$ cat config.mk
export PLATFORM = ihp-sg13g2
export DESIGN_NAME = fu_load_flat
export DESIGN_NICKNAME = d
export VERILOG_FILES = /design/src/rtl/fu_load_if.sv /design/src/rtl/fu_load.sv /design/src/flat_wrapper.sv
export SDC_FILE = /design/constraint.sdc
export NUM_CORES = 1
export LEC_CHECK = 0
export ABC_CLOCK_PERIOD_IN_PS = 2100
export BUFFER_PORTS_ARGS = -buffer_cell sg13g2_buf_2
export CAP_MARGIN = 30
export CORE_UTILIZATION = 45
export DETAILED_ROUTE_END_ITERATION = 16
export PLACE_DENSITY_LB_ADDON = 0.12
export SETUP_SLACK_MARGIN = 0.02
export SYNTH_ARGS = -nofsm -noshare
export SYNTH_HDL_FRONTEND = slang
export SYNTH_SLANG_ARGS = --single-unit
$ cat constraint.sdc
create_clock -name clk -period 2.1 [get_ports clk]
set_input_delay 0.42 -clock clk [delete_from_list [all_inputs] [get_ports clk]]
set_output_delay 0.42 -clock clk [all_outputs]
set_load 0.1 [all_outputs]
$ cat src/rtl/fu_load_if.sv
// rtl/fu_load_if.sv - shared packet types and the load unit's bus interface
package sys_defs;
  localparam int XLEN = 32;

  typedef enum logic [2:0] {
    LS_LB  = 3'd0,
    LS_LH  = 3'd1,
    LS_LW  = 3'd2,
    LS_LBU = 3'd4,
    LS_LHU = 3'd5
  } LS_TYPE;

  typedef struct packed {
    LS_TYPE ls;
  } DEC_FU_OPCODE;

  typedef struct packed {
    logic            valid;
    logic [31:0]     inst;
    logic [XLEN-1:0] r1_value;
    DEC_FU_OPCODE    dec_fu_opcode;
    logic [5:0]      dispatch_allocated_prs;
    logic [4:0]      rob_entry;
  } ISSUE_FU_PACKET;

  typedef struct packed {
    logic            valid;
    logic [XLEN-1:0] dest_value;
    logic [5:0]      dest_pr;
    logic [4:0]      rob_entry;
    logic            take_branch;
    logic [XLEN-1:0] target_pc;
  } FU_COMPLETE_PACKET;

  typedef struct packed {
    logic            valid;
    logic [XLEN-1:0] addr;
  } LOAD_SQ_PACKET;

  typedef struct packed {
    logic            stall;
    logic [3:0]      usebytes;
    logic [XLEN-1:0] data;
  } SQ_LOAD_PACKET;
endpackage

// Issue, complete, store-queue and data-cache signals of the load unit
interface fu_load_if;
  import sys_defs::*;

  logic              bs_hazard;
  ISSUE_FU_PACKET    bs_in_pkt;
  logic              rsb_fu_ready;
  logic              fum_complete_req;
  FU_COMPLETE_PACKET bs_out_pkt;
  LOAD_SQ_PACKET     ld_sq_request;
  SQ_LOAD_PACKET     ld_sq_response;
  logic [XLEN-1:0]   addr;
  logic              ld_cache_read_enable;
  logic [XLEN-1:0]   ld_cache_data_in;
  logic              exs_dcache_hit_flags;
  logic              broadcast_en;
  logic [XLEN-1:0]   exs_dcache_brdcast_data;

  // master is the load unit itself
  modport master (
    input  bs_hazard, bs_in_pkt, ld_sq_response, ld_cache_data_in,
           exs_dcache_hit_flags, broadcast_en, exs_dcache_brdcast_data,
    output rsb_fu_ready, fum_complete_req, bs_out_pkt, ld_sq_request,
           addr, ld_cache_read_enable
  );

  // slave is the surrounding pipeline, store queue and cache
  modport slave (
    output bs_hazard, bs_in_pkt, ld_sq_response, ld_cache_data_in,
           exs_dcache_hit_flags, broadcast_en, exs_dcache_brdcast_data,
    input  rsb_fu_ready, fum_complete_req, bs_out_pkt, ld_sq_request,
           addr, ld_cache_read_enable
  );
endinterface

$ cat src/rtl/fu_load.sv
// rtl/fu_load.sv - non-pipelined load unit: address, forwarding merge, extract, complete
module fu_load
  import sys_defs::*;
(
  input  logic       clk,
  input  logic       rst,
  fu_load_if.master  bus
);

  typedef enum logic [1:0] {S_IDLE, S_MEM, S_DONE} state_e;

  state_e      state_q, state_d;
  logic [31:0] ea_q, ea_d;
  LS_TYPE      ls_q, ls_d;
  logic [5:0]  pr_q, pr_d;
  logic [4:0]  rob_q, rob_d;
  logic [31:0] result_q, result_d;
  logic [5:0]  out_pr_q, out_pr_d;
  logic [4:0]  out_rob_q, out_rob_d;

  logic [31:0] cache_word;
  logic [31:0] merged_word;
  logic        word_avail;

  // Pick the addressed byte/half and extend it according to the load type
  function automatic logic [31:0] extract(input logic [31:0] w, input logic [1:0] off,
                                          input LS_TYPE ls);
    logic [7:0]  b;
    logic [15:0] h;
    b = w[8*off +: 8];
    h = off[1] ? w[31:16] : w[15:0];
    case (ls)
      LS_LB:   extract = {{24{b[7]}}, b};
      LS_LBU:  extract = {24'd0, b};
      LS_LH:   extract = {{16{h[15]}}, h};
      LS_LHU:  extract = {16'd0, h};
      default: extract = w;
    endcase
  endfunction

  // Merge forwarded store bytes over the cache word; a hit outranks a refill broadcast
  always_comb begin
    cache_word  = bus.exs_dcache_hit_flags ? bus.ld_cache_data_in : bus.exs_dcache_brdcast_data;
    merged_word = cache_word;
    for (int i = 0; i < 4; i++) begin
      if (bus.ld_sq_response.usebytes[i]) merged_word[8*i +: 8] = bus.ld_sq_response.data[8*i +: 8];
    end
    word_avail = (bus.ld_sq_response.usebytes == 4'hF) || bus.exs_dcache_hit_flags
                 || bus.broadcast_en;
  end

  // Next-state and register updates for issue, memory access and completion
  always_comb begin
    state_d   = state_q;
    ea_d      = ea_q;
    ls_d      = ls_q;
    pr_d      = pr_q;
    rob_d     = rob_q;
    result_d  = result_q;
    out_pr_d  = out_pr_q;
    out_rob_d = out_rob_q;
    case (state_q)
      S_IDLE: begin
        if (bus.bs_in_pkt.valid) begin
          ea_d    = bus.bs_in_pkt.r1_value
                    + {{20{bus.bs_in_pkt.inst[31]}}, bus.bs_in_pkt.inst[31:20]};
          ls_d    = bus.bs_in_pkt.dec_fu_opcode.ls;
          pr_d    = bus.bs_in_pkt.dispatch_allocated_prs;
          rob_d   = bus.bs_in_pkt.rob_entry;
          state_d = S_MEM;
        end
      end
      S_MEM: begin
        if (word_avail && !bus.ld_sq_response.stall) begin
          result_d  = extract(merged_word, ea_q[1:0], ls_q);
          out_pr_d  = pr_q;
          out_rob_d = rob_q;
          state_d   = S_DONE;
        end
      end
      S_DONE: begin
        if (!bus.bs_hazard) state_d = S_IDLE;
      end
      default: state_d = S_IDLE;
    endcase
  end

  // State and datapath registers, cleared asynchronously
  always_ff @(posedge clk or posedge rst) begin
    if (rst) begin
      state_q   <= S_IDLE;
      ea_q      <= '0;
      ls_q      <= LS_LB;
      pr_q      <= '0;
      rob_q     <= '0;
      result_q  <= '0;
      out_pr_q  <= '0;
      out_rob_q <= '0;
    end else begin
      state_q   <= state_d;
      ea_q      <= ea_d;
      ls_q      <= ls_d;
      pr_q      <= pr_d;
      rob_q     <= rob_d;
      result_q  <= result_d;
      out_pr_q  <= out_pr_d;
      out_rob_q <= out_rob_d;
    end
  end

  // Outputs decoded from state; result fields persist after valid drops
  always_comb begin
    bus.rsb_fu_ready          = (state_q == S_IDLE);
    bus.fum_complete_req      = (state_q == S_DONE);
    bus.ld_cache_read_enable  = (state_q == S_MEM);
    bus.addr                  = (state_q == S_MEM) ? {ea_q[31:2], 2'b00} : 32'd0;
    bus.ld_sq_request         = '0;
    bus.ld_sq_request.valid   = (state_q == S_MEM);
    bus.ld_sq_request.addr    = bus.addr;
    bus.bs_out_pkt            = '0;
    bus.bs_out_pkt.valid      = (state_q == S_DONE);
    bus.bs_out_pkt.dest_value = result_q;
    bus.bs_out_pkt.dest_pr    = out_pr_q;
    bus.bs_out_pkt.rob_entry  = out_rob_q;
  end

endmodule

$ cat src/flat_wrapper.sv
// flat-port wrapper written by rule: the top's interface ports become plain ports
module fu_load_flat import sys_defs::*;
  (clk, rst, bus_bs_hazard, bus_bs_in_pkt, bus_ld_sq_response, bus_ld_cache_data_in, bus_exs_dcache_hit_flags, bus_broadcast_en, bus_exs_dcache_brdcast_data, bus_rsb_fu_ready, bus_fum_complete_req, bus_bs_out_pkt, bus_ld_sq_request, bus_addr, bus_ld_cache_read_enable);
  fu_load_if bus_i ();
  input  logic clk;
  input  logic rst;
  input wire logic [$bits(bus_i.bs_hazard)-1:0] bus_bs_hazard;
  input wire logic [$bits(bus_i.bs_in_pkt)-1:0] bus_bs_in_pkt;
  input wire logic [$bits(bus_i.ld_sq_response)-1:0] bus_ld_sq_response;
  input wire logic [$bits(bus_i.ld_cache_data_in)-1:0] bus_ld_cache_data_in;
  input wire logic [$bits(bus_i.exs_dcache_hit_flags)-1:0] bus_exs_dcache_hit_flags;
  input wire logic [$bits(bus_i.broadcast_en)-1:0] bus_broadcast_en;
  input wire logic [$bits(bus_i.exs_dcache_brdcast_data)-1:0] bus_exs_dcache_brdcast_data;
  output wire logic [$bits(bus_i.rsb_fu_ready)-1:0] bus_rsb_fu_ready;
  output wire logic [$bits(bus_i.fum_complete_req)-1:0] bus_fum_complete_req;
  output wire logic [$bits(bus_i.bs_out_pkt)-1:0] bus_bs_out_pkt;
  output wire logic [$bits(bus_i.ld_sq_request)-1:0] bus_ld_sq_request;
  output wire logic [$bits(bus_i.addr)-1:0] bus_addr;
  output wire logic [$bits(bus_i.ld_cache_read_enable)-1:0] bus_ld_cache_read_enable;
  assign bus_i.bs_hazard = bus_bs_hazard;
  assign bus_i.bs_in_pkt = bus_bs_in_pkt;
  assign bus_i.ld_sq_response = bus_ld_sq_response;
  assign bus_i.ld_cache_data_in = bus_ld_cache_data_in;
  assign bus_i.exs_dcache_hit_flags = bus_exs_dcache_hit_flags;
  assign bus_i.broadcast_en = bus_broadcast_en;
  assign bus_i.exs_dcache_brdcast_data = bus_exs_dcache_brdcast_data;
  assign bus_rsb_fu_ready = bus_i.rsb_fu_ready;
  assign bus_fum_complete_req = bus_i.fum_complete_req;
  assign bus_bs_out_pkt = bus_i.bs_out_pkt;
  assign bus_ld_sq_request = bus_i.ld_sq_request;
  assign bus_addr = bus_i.addr;
  assign bus_ld_cache_read_enable = bus_i.ld_cache_read_enable;
  fu_load u_core (.clk(clk), .rst(rst), .bus(bus_i));
endmodule
* After elaboration in Yosys (flattened, before gate mapping)
Cells that the tools add are included.
W data, S select, Z words.
** Storage, ports and cells
- Memories kept :: 0
- Logic and storage cells :: 40
- Memory bits (writable) :: 0
- ROM bits :: 0
- Latch bits :: 0
- Register bits :: 91
- Output and inout port bits :: 145
** Operators by class
- Shift-type cells :: 1
- Bitwise operators :: 0
- Equal/unequal tests :: 9
- $mul :: 0
- $add $sub $neg :: 1
- Reduce and logical (&&, ||, !) cells :: 9
- Mux-type cells :: 12
- Div/mod/pow operators :: 0
- Order comparisons :: 0
** Operators by type and width (count)
- $pmux W32 S4 :: 1
- $mux W32 :: 2
- $add A32 B32 Y32 :: 1
- $mux W8 :: 4
- $shiftx A32 B6 Y8 :: 1
- $mux W16 :: 1
- $eq A3 B3 Y1 const B :: 2
- $mux W2 :: 3
- $pmux W2 S3 :: 1
- $eq A4 B4 Y1 const B :: 1
- $ne A2 B2 Y1 const B :: 2
- $reduce_and A2 Y1 :: 2
- $eq A3 B1 Y1 const B :: 1
- $logic_not A3 Y1 :: 1
- $reduce_and A3 Y1 :: 1
- $eq A2 B1 Y1 const B :: 1
- $eq A2 B2 Y1 const B :: 1
- $logic_not A2 Y1 :: 1
- $logic_or A1 B1 Y1 :: 2
- $ne A2 B1 Y1 const B :: 1
- $logic_and A1 B1 Y1 :: 1
- $logic_not A1 Y1 :: 1

* Longest topological paths before layout
Gate-level depths: netlist of run 1.
- Depth after elaboration :: 6
- Depth in mapped cells :: 12

* Worst setup path after synthesis of run 1
Ideal clock, no wire load.
- Path type :: flip-flop to output port
- Start point :: register u_core.state_q[0]
- End point :: output bus_ld_sq_request[19]
- Stages on the path, launching flop included :: 6
- Data required time :: 1.680 ns
- Slack :: -0.008 ns
- Arrival time :: 1.688 ns
- Cells stage by stage :: dfrbpq_1 > nor2b_1 > buf_1 > buf_1 > and2_1 > buf_1
** Between the ends
- Word-level cells in the longest chain between the ends :: 2
** RTL lines
- from (decl) :: RTL line fu_load.sv:12 : state_e state_q, state_d;
- from (signal assigned) :: RTL line fu_load.sv:100 : state_q <= state_d;
- $eq A2 B1 Y1
- via bus_ld_cache_read_enable :: RTL line flat_wrapper.sv:19 : output wire logic [$bits(bus_i.ld_cache_read_enable)-1:0] bus_ld_cache_read_enable;
- $mux W32 :: RTL line fu_load.sv:116 : bus.addr = (state_q == S_MEM) ? {ea_q[31:2], 2'b00} : 32'd0;
- to (decl) :: RTL line flat_wrapper.sv:17 : output wire logic [$bits(bus_i.ld_sq_request)-1:0] bus_ld_sq_request;
The timed path passes the listed nets, and every way through them passes these cells.

* Worst setup path in the final report of run 1
- Start point :: register u_core.state_q[0]
- End point :: output bus_ld_sq_request[8]
** Between the ends
- Word-level cells in the longest chain between the ends :: 2
** RTL lines (RTL line)
- $eq A2 B1 Y1 :: fu_load.sv:116
- $mux W32 :: fu_load.sv:116
No other way between the ends.

==> impl_metrics.prom, run 1 <==
# TYPE chip_impl_metric gauge
chip_impl_info{name="run_status",value="complete, but fails checks"} 1
chip_impl_info{name="violations",value="max-fanout violations"} 1
chip_impl_info{name="holdCritPathClass",value="reg -> reg"} 1
chip_impl_metric{name="antenna_found_initial",unit=""} 0
chip_impl_metric{name="cp_data_arrival_time",unit="ns"} 1.48
chip_impl_metric{name="max_slew.worst_pin.slew",unit="ns"} 0.4170
chip_impl_metric{name="final_layout_size_suffix_gt1_share",unit="%"} 28.70
chip_impl_metric{name="fanout_violations",unit=""} 1
chip_impl_metric{name="critical_path_required",unit="ns"} 1.68
chip_impl_metric{name="initial_cell_density_of_the_core",unit="%"} 46.52
chip_impl_metric{name="grt.overflow.total",unit=""} 0
chip_impl_metric{name="post-layout-total-power",unit="uW"} 10870
chip_impl_metric{name="cts_max_path_buffers",unit=""} 2
chip_impl_metric{name="final_hold_viol_count",unit=""} 0
chip_impl_metric{name="grt_pass1_wl",unit="mm"} 41.58
chip_impl_metric{name="critical_path.max_fanout",unit=""} 8
chip_impl_metric{name="peakVddDrop",unit="mV"} 18.89
chip_impl_metric{name="synth.lib_cells_used.distinct",unit=""} 41
chip_impl_metric{name="ys_seq_elements",unit=""} 91
chip_impl_info{name="grt_setup_unrepaired",value="no"} 1
chip_impl_metric{name="slew_headroom",unit="%"} 83.37
chip_impl_metric{name="first_iter_violations",unit=""} 216
chip_impl_info{name="ws_path_type",value="reg -> out"} 1
chip_impl_metric{name="dp_slack",unit="ns"} 0.03384
chip_impl_metric{name="cts.htree.levels",unit=""} 4
chip_impl_metric{name="die_w",unit="microns"} 194.8
chip_impl_info{name="cts_tree",value="built"} 1
chip_impl_metric{name="drt_pre_antenna_iters",unit=""} 4
chip_impl_info{name="setup.worst_path.start_class",value="flop"} 1
chip_impl_metric{name="first_global_vias",unit=""} 6203
chip_impl_metric{name="place.port_buffers",unit=""} 272
chip_impl_metric{name="gp_congestion",unit=""} 0.5988
chip_impl_metric{name="insertion_delay",unit="ns"} 0.29
chip_impl_metric{name="insertedDiodeCount",unit=""} 0
chip_impl_metric{name="placeableCoreArea",unit="sq mm"} 0.02470
chip_impl_metric{name="dp_cells",unit=""} 1072
chip_impl_metric{name="worst_clock_skew",unit="ns"} 0.003174
chip_impl_metric{name="nWellTaps",unit=""} 0
chip_impl_info{name="clk_root_buffer_cell",value="sg13g2_buf_8"} 1
chip_impl_metric{name="die_y",unit="microns"} 194.8
chip_impl_metric{name="wire_per_inst",unit="microns"} 25.11
chip_impl_metric{name="cts_post_setup_buffers_inserted",unit=""} 0
chip_impl_metric{name="ys.warnings.count",unit=""} 1
chip_impl_metric{name="core.rowCount",unit=""} 41
chip_impl_metric{name="max_cap_viol_count",unit=""} 0
chip_impl_metric{name="timing.fmax",unit="GHz"} 0.5267
chip_impl_metric{name="fin_ws",unit="ns"} 0.2013
chip_impl_info{name="critPathCaptureType",value="primary output"} 1
chip_impl_metric{name="die_outline_area",unit="sq mm"} 0.03794
chip_impl_metric{name="drv_slew",unit=""} 0
chip_impl_metric{name="stdcell_count",unit=""} 1094
chip_impl_metric{name="route.final.wire_length",unit="mm"} 27.47
chip_impl_metric{name="clock-sinks",unit=""} 91
chip_impl_metric{name="nets",unit=""} 1276
chip_impl_metric{name="num_io_pins",unit=""} 330
chip_impl_metric{name="fill_cells",unit=""} 1376
chip_impl_metric{name="post_cts.resized_instances",unit=""} 0
chip_impl_metric{name="postSynthAreaPerCell",unit="sq um"} 14.24
chip_impl_metric{name="synth-seq-area-share",unit="%"} 38.81
chip_impl_metric{name="finalCriticalPeriod",unit="ns"} 1.899
chip_impl_metric{name="p_per_area",unit="mW/mm^2"} 747.2
chip_impl_metric{name="totalNegativeSetupSlack",unit="ns"} 0
chip_impl_metric{name="cts-buffers-inserted",unit=""} 17
chip_impl_metric{name="cts.clk_slew.worst_paths",unit="ns"} 0.03
chip_impl_metric{name="via_count",unit=""} 5829
chip_impl_metric{name="setup.reg_to_reg.worst_slack",unit="ns"} 0.56
chip_impl_metric{name="dp_hpwl",unit="mm"} 23.74
chip_impl_metric{name="fin_crit_share",unit="%"} 90.42
chip_impl_metric{name="grt_start_max_net_pins",unit=""} 17
chip_impl_metric{name="setup_viol_count_final",unit=""} 0
chip_impl_metric{name="summed_instance_area_of_the_synthesized_netlist",unit="sq mm"} 0.01149
chip_impl_metric{name="power.leakage",unit="uW"} 0.7268
chip_impl_metric{name="cts_hold_buffers",unit=""} 0
chip_impl_metric{name="netlist_instances",unit=""} 807
chip_impl_metric{name="track_usage",unit="%"} 9.408
chip_impl_metric{name="drcViolationCount",unit=""} 0
chip_impl_metric{name="drt-vias-per-instance",unit=""} 5.328
chip_impl_metric{name="drtAntennaViolNets",unit=""} 0
chip_impl_metric{name="synthToLayoutAreaGrowth",unit="%"} 26.58
[flip-flops by register name, summed over array words and instances (netlist names)]
signal            count
u_core.rob_q          5
u_core.out_pr_q       6
u_core.out_rob_q      5
u_core.result_q      32
u_core.pr_q           6
u_core.ls_q           3
u_core.ea_q          32
u_core.state_q        2
[path summary, 6_finish.rpt]
path	startpoint	end	cells after the start
worst max-delay path	u_core.state_q[0]$_DFFE_PP0P_	bus_ld_sq_request[8]	4
worst min register to register	u_core.ea_q[7]$_DFFE_PP0P_	u_core.ea_q[7]$_DFFE_PP0P_	2
worst min-delay path	u_core.ea_q[7]$_DFFE_PP0P_	u_core.ea_q[7]$_DFFE_PP0P_	2
worst max register to register	u_core.state_q[0]$_DFFE_PP0P_	u_core.result_q[4]$_DFFE_PP0P_	6
min in group asynchronous	rst	u_core.state_q[1]$_DFFE_PP0P_	2
max in group asynchronous	rst	u_core.result_q[25]$_DFFE_PP0P_	5
[cell usage after synthesis (all sizes together)]
| cell | n | area, sq um |
|---|---|---|
| o21ai | 80 | 725.8 |
| nand3 | 9 | 81.65 |
| nand3b | 4 | 50.80 |
| buf | 123 | 1047 |
| nor2b | 48 | 435.5 |
| xnor2 | 25 | 362.9 |
| a221oi | 4 | 58.06 |
| mux2 | 52 | 943.5 |
| nor2 | 28 | 206.8 |
| and2 | 45 | 408.2 |
| nand2 | 98 | 718.5 |
| and4 | 3 | 43.55 |
| nor4 | 2 | 32.66 |
| tielo | 1 | 7.258 |
| a21o | 7 | 90.72 |
| or4 | 3 | 47.17 |
| nand2b | 9 | 81.65 |
| inv | 35 | 197.8 |
| nand4 | 6 | 65.32 |
| or2 | 5 | 48.99 |
| xor2 | 16 | 232.2 |
| a22oi | 37 | 401.4 |
| a21oi | 64 | 596.9 |
| dfrbpq | 91 | 4458 |
| and3 | 6 | 76.20 |
| nor3 | 6 | 68.95 |
[layout by cell type, fill, tap and decap left out, types with 4 or more instances in the layout]
cell type | netlist | routed
sg13g2_nand3b_1 | 4 | 4
sg13g2_buf_2 | 7 | 279
sg13g2_xnor2_1 | 25 | 25
sg13g2_nand4_1 | 6 | 6
sg13g2_nor2b_1 | 48 | 48
sg13g2_nand2b_1 | 9 | 9
sg13g2_and2_1 | 45 | 45
sg13g2_a21o_1 | 6 | 6
sg13g2_dfrbpq_1 | 91 | 91
sg13g2_a21oi_1 | 61 | 61
sg13g2_o21ai_1 | 80 | 80
sg13g2_tielo | 1 | 37
sg13g2_nor2_1 | 27 | 27
sg13g2_nand3_1 | 9 | 9
sg13g2_inv_1 | 33 | 37
sg13g2_nand2_1 | 96 | 96
sg13g2_a221oi_1 | 4 | 4
sg13g2_mux2_1 | 52 | 52
sg13g2_buf_16 | 1 | 16
sg13g2_nor3_1 | 4 | 4
sg13g2_and3_1 | 5 | 5
sg13g2_xor2_1 | 16 | 16
sg13g2_a22oi_1 | 37 | 37
sg13g2_buf_1 | 107 | 73
[report_power, final]
part | internal, uW | switching, uW
clock network | 1150 | 517
logic | 1240 | 4190
registers | 3500 | 273
[through the flow]
stage	util, %	hold slack [ns]	instance area, sq um
finish	58.88	0.2789	14540
global route	58.88	0.2926	14540
CTS	58.88	0.2834	14540
detailed placement	55.74	0.2755	13770
global placement	55.74	0.2713	13770
floorplan	-	0.2614	11750
[cell families (layout without fill, tap and decap cells)]
family / after synthesis / count (layout) / synth area share, %
XOR/XNOR: 41 / 41 / 5.181
flip-flops: 91 / 91 / 38.81
multiplexers: 52 / 52 / 8.213
AO/OA/AOI/OAI: 192 / 192 / 16.30
other: 1 / 37 / 0.06318
AND/OR/NAND/NOR: 272 / 272 / 20.60
buffers and inverters: 158 / 409 / 10.84
[routing by layer]
| metal | share of wire [%] | vias up | global-route usage (%) | wire length [microns] |
|---|---|---|---|---|
| Metal2 | 53 | 2539 | 22.76 | 14630 |
| Metal1 | - | 3251 | - | - |
| Metal4 | 0.68 | 0 | 0 | 188 |
| Metal3 | 46 | 39 | 15.62 | 12660 |
| Metal5 | 0 | - | 0 | 0 |
[critical path, cell delays in order (launching register included)]
cell             delay [ns]
sg13g2_dfrbpq_1        0.20
sg13g2_nor2b_1         0.37
sg13g2_buf_1           0.24
sg13g2_and2_1          0.15
sg13g2_buf_2           0.23
[cell type report]
class | count | area (sq um) | share of cell area (%)
Clock buffer | 17 | 749.3 | 5.153
Timing Repair Buffer | 352 | 3061 | 21.05
Clock inverter | 5 | 27.22 | 0.1871
Inverter | 35 | 199.6 | 1.372
Tie cell | 37 | 268.5 | 1.847
Sequential cell | 91 | 4458 | 30.66
Multi-Input combinational cell | 557 | 5779 | 39.74
No activity file was read; power rests on OpenSTA's default activity.
==> run 2: changes to the inputs <==
--- a/config.mk
+++ b/config.mk
@@ -5,10 +5,13 @@
 export SDC_FILE = /design/constraint.sdc
 export NUM_CORES = 1
 export LEC_CHECK = 0
+export ABC_AREA = 1
 export ABC_CLOCK_PERIOD_IN_PS = 2100
 export BUFFER_PORTS_ARGS = -buffer_cell sg13g2_buf_2
 export CAP_MARGIN = 30
-export CORE_UTILIZATION = 45
+export CELL_PAD_IN_SITES_DETAIL_PLACEMENT = 1
+export CELL_PAD_IN_SITES_GLOBAL_PLACEMENT = 1
+export CORE_UTILIZATION = 33
 export DETAILED_ROUTE_END_ITERATION = 16
 export PLACE_DENSITY_LB_ADDON = 0.12
 export SETUP_SLACK_MARGIN = 0.02
==> run 2 against run 1 <==
Net effect:
- the flow still finishes with violations (max-fanout violations)
- critical path depth grew 3
- core utilization shrank 15 points
- clock power is essentially flat
- clock skew grew 0.0086 ns
- power grew 8.2%
- critical endpoint is now bus_addr[11]
==> impl_metrics.prom, run 2 <==
# TYPE chip_impl_metric gauge
chip_impl_info{name="run_status",value="complete, but fails checks"} 1
chip_impl_info{name="violations",value="max-fanout violations"} 1
chip_impl_metric{name="grt.overflow.total",unit=""} 0
chip_impl_info{name="critPathCaptureType",value="primary output"} 1
chip_impl_metric{name="place.port_buffers",unit=""} 272
chip_impl_metric{name="peakVddDrop",unit="mV"} 14.19
chip_impl_info{name="synth_top_area_cell",value="sg13g2_dfrbpq_1"} 1
chip_impl_metric{name="initial_cell_density_of_the_core",unit="%"} 33.88
chip_impl_metric{name="insertion_delay",unit="ns"} 0.30
chip_impl_info{name="grt_setup_unrepaired",value="no"} 1
chip_impl_metric{name="summed_instance_area_of_the_synthesized_netlist",unit="sq mm"} 0.01187
chip_impl_info{name="yosys.cell_count.top_type",value="sg13g2_a21oi_1"} 1
chip_impl_metric{name="via_count",unit=""} 6588
chip_impl_metric{name="die_outline_area",unit="sq mm"} 0.05046
chip_impl_metric{name="max_slew.worst_pin.slew",unit="ns"} 0.3157
chip_impl_metric{name="dp_hpwl",unit="mm"} 29.79
chip_impl_metric{name="critical_path.max_fanout",unit=""} 7
chip_impl_info{name="synth-main-ff-cell",value="sg13g2_dfrbpq_1"} 1
chip_impl_metric{name="synth.lib_cells_used.distinct",unit=""} 36
chip_impl_metric{name="worst_clock_skew",unit="ns"} 0.01177
chip_impl_metric{name="die_y",unit="microns"} 224.6
chip_impl_metric{name="cts_max_path_buffers",unit=""} 2
chip_impl_metric{name="cts_post_setup_buffers_inserted",unit=""} 0
chip_impl_metric{name="synth.mux.area_fraction",unit="%"} 3.517
chip_impl_metric{name="placeableCoreArea",unit="sq mm"} 0.03503
chip_impl_metric{name="die_w",unit="microns"} 224.6
chip_impl_info{name="synth_comb_area_leader",value="simple AND/OR/NAND/NOR gates"} 1
chip_impl_metric{name="netlist_instances",unit=""} 916
chip_impl_metric{name="synth_compound_gate_area_share",unit="%"} 16.72
chip_impl_metric{name="grt_start_max_net_pins",unit=""} 17
chip_impl_metric{name="cp_data_arrival_time",unit="ns"} 1.46
chip_impl_metric{name="setup_viol_count_final",unit=""} 0
chip_impl_info{name="setup.worst_path.start_class",value="flop"} 1
chip_impl_metric{name="cts.clk_slew.worst_paths",unit="ns"} 0.03
chip_impl_metric{name="cts_hold_buffers",unit=""} 0
chip_impl_metric{name="nWellTaps",unit=""} 0
chip_impl_info{name="final_cell_mix",value="sg13g2_buf_2 (279), sg13g2_inv_1 (118), sg13g2_a21oi_1 (116)"} 1
chip_impl_metric{name="synthXorXnorAreaFrac",unit="%"} 6.116
chip_impl_metric{name="insertedDiodeCount",unit=""} 0
chip_impl_metric{name="drt-vias-per-instance",unit=""} 5.313
chip_impl_info{name="clk_root_buffer_cell",value="sg13g2_buf_8"} 1
chip_impl_metric{name="gp_congestion",unit=""} 0.5681
chip_impl_metric{name="clock-sinks",unit=""} 91
chip_impl_metric{name="core.rowCount",unit=""} 49
chip_impl_metric{name="final_layout_size_suffix_gt1_share",unit="%"} 31.69
chip_impl_metric{name="post_cts.resized_instances",unit=""} 0
chip_impl_metric{name="synthSimpleGateAreaFrac",unit="%"} 22.22
chip_impl_metric{name="nets",unit=""} 1422
chip_impl_metric{name="fin_hold_ws",unit="ns"} 0.2883
chip_impl_metric{name="ys_seq_elements",unit=""} 91
chip_impl_metric{name="cts-buffers-inserted",unit=""} 17
chip_impl_metric{name="power.leakage",unit="uW"} 1.201
chip_impl_metric{name="yosysTopAreaCellShare",unit="%"} 37.57
chip_impl_metric{name="max_cap_viol_count",unit=""} 0
chip_impl_info{name="largest_cells_by_area_after_synthesis",value="sg13g2_dfrbpq_1 (38%), sg13g2_a21oi_1 (8.9%), sg13g2_buf_1 (6.5%)"} 1
chip_impl_metric{name="ys.warnings.count",unit=""} 1
chip_impl_metric{name="wire_per_inst",unit="microns"} 27.36
chip_impl_info{name="reg.largest.list",value="u_core.ea_q x32, u_core.result_q x32"} 1
chip_impl_metric{name="first_iter_violations",unit=""} 235
chip_impl_metric{name="route.final.wire_length",unit="mm"} 33.93
chip_impl_info{name="holdCritPathClass",value="reg -> reg"} 1
chip_impl_metric{name="p_per_area",unit="mW/mm^2"} 764.4
chip_impl_info{name="mostFrequentLayoutCell",value="sg13g2_buf_2"} 1
chip_impl_metric{name="slew_headroom",unit="%"} 87.41
chip_impl_info{name="ys_top_cells_by_count",value="sg13g2_a21oi_1 (116), sg13g2_inv_1 (114), sg13g2_buf_1 (106)"} 1
chip_impl_metric{name="timing.fmax",unit="GHz"} 0.5330
chip_impl_metric{name="critical_path_required",unit="ns"} 1.68
chip_impl_metric{name="final_util",unit="%"} 43.92
chip_impl_metric{name="track_usage",unit="%"} 8.889
chip_impl_metric{name="fin_crit_share",unit="%"} 89.34
chip_impl_info{name="ws_path_type",value="reg -> out"} 1
chip_impl_metric{name="drv_slew",unit=""} 0
chip_impl_metric{name="synth-seq-area-share",unit="%"} 37.57
chip_impl_metric{name="synthToLayoutAreaGrowth",unit="%"} 29.64
chip_impl_info{name="cts_tree",value="built"} 1
chip_impl_metric{name="num_io_pins",unit=""} 330
chip_impl_metric{name="grt_pass1_wl",unit="mm"} 51.18
chip_impl_metric{name="fanout_violations",unit=""} 1
chip_impl_metric{name="final_hold_viol_count",unit=""} 0
chip_impl_metric{name="finalCriticalPeriod",unit="ns"} 1.876
chip_impl_metric{name="drcViolationCount",unit=""} 0
chip_impl_metric{name="first_global_vias",unit=""} 7214
chip_impl_metric{name="drt_pre_antenna_iters",unit=""} 4
chip_impl_metric{name="cts.htree.levels",unit=""} 4
chip_impl_metric{name="drtAntennaViolNets",unit=""} 0
chip_impl_metric{name="antenna_found_initial",unit=""} 0
chip_impl_metric{name="postSynthAreaPerCell",unit="sq um"} 12.96
chip_impl_metric{name="post-layout-total-power",unit="uW"} 11760
run 2: changes by cell type in the layout (fill, tap and decap cells not counted), moves of 8 or more:
cell	previous run	this run
sg13g2_nor2_1	27	72
sg13g2_nor2b_2	0	31
sg13g2_nand2_1	96	85
sg13g2_a21oi_1	61	116
sg13g2_mux2_1	52	23
sg13g2_and2_1	45	15
sg13g2_nor3_1	4	20
sg13g2_o21ai_1	80	53
sg13g2_nand3_1	9	17
sg13g2_xor2_1	16	26
sg13g2_buf_1	73	95
sg13g2_nand2_2	2	42
sg13g2_nor2b_1	48	8
sg13g2_inv_1	37	118
run 2: critical path, cell delays in order, from the launching register on:
cell	delay, ns
sg13g2_dfrbpq_1	0.19
sg13g2_inv_1	0.05
sg13g2_nor2_2	0.10
sg13g2_inv_1	0.15
sg13g2_buf_4	0.14
sg13g2_buf_1	0.17
sg13g2_nor2b_2	0.11
sg13g2_buf_2	0.24
run 2: final cells by class:
class	count	area [sq um]
fill	2638	19640
multi-input combinational	590	5877
sequential	91	4458
timing repair buffer	377	3282
clock buffer	17	749.3
inverter	123	723.9
tie	37	268.5
clock inverter	5	27.22
run 2: report_power, final:
group	internal (uW)	switching, uW
sequential	3460	267
clock	1150	535
combinational	1470	4880
run 2: logic make-up (layout without fill, tap and decap cells):
group | Yosys count | after routing
buffers and inverters | 234 | 522
other | 1 | 37
XOR/XNOR | 50 | 50
AND/OR/NAND/NOR | 309 | 309
multiplexers | 23 | 23
flip-flops | 91 | 91
AO/OA/AOI/OAI | 208 | 208
run 2: final timing paths:
| check | from | end | slack [ns] | depth (start not counted) |
|---|---|---|---|---|
| worst min-delay path | u_core.result_q[18]$_DFFE_PP0P_ | u_core.result_q[18]$_DFFE_PP0P_ | 0.29 | 2 |
| worst max-delay path | u_core.state_q[0]$_DFFE_PP0P_ | bus_addr[11] | 0.22 | 7 |
| worst max register to register | u_core.ea_q[1]$_DFFE_PP0P_ | u_core.result_q[17]$_DFFE_PP0P_ | 0.75 | 9 |
| max in group asynchronous | rst | u_core.ls_q[1]$_DFFE_PP0P_ | 1.16 | 4 |
| min in group asynchronous | rst | u_core.pr_q[0]$_DFFE_PP0P_ | 0.38 | 2 |
| worst min register to register | u_core.result_q[18]$_DFFE_PP0P_ | u_core.result_q[18]$_DFFE_PP0P_ | 0.29 | 2 |
run 2: layer usage:
layer	up-vias	GRT usage (%)	routed length, microns
Metal2	2977	23.65	19710
Metal4	0	0.1388	591
Metal5	-	0	0
Metal3	56	12.97	13630
Metal1	3555	-	-
run 2: stage by stage:
stage                     cell area (sq um)  TNS [ns]  instances  setup slack (ns)
after CTS                             15390         0       1240            0.1910
final                                 15390         0       1240            0.2239
after global placement                14610   -0.2050       1218          -0.05210
after floorplan                       12300  -0.06117        952          -0.06117
after detailed placement              14610   -0.5015       1218           -0.1074
after global routing                  15390         0       1240           0.03966
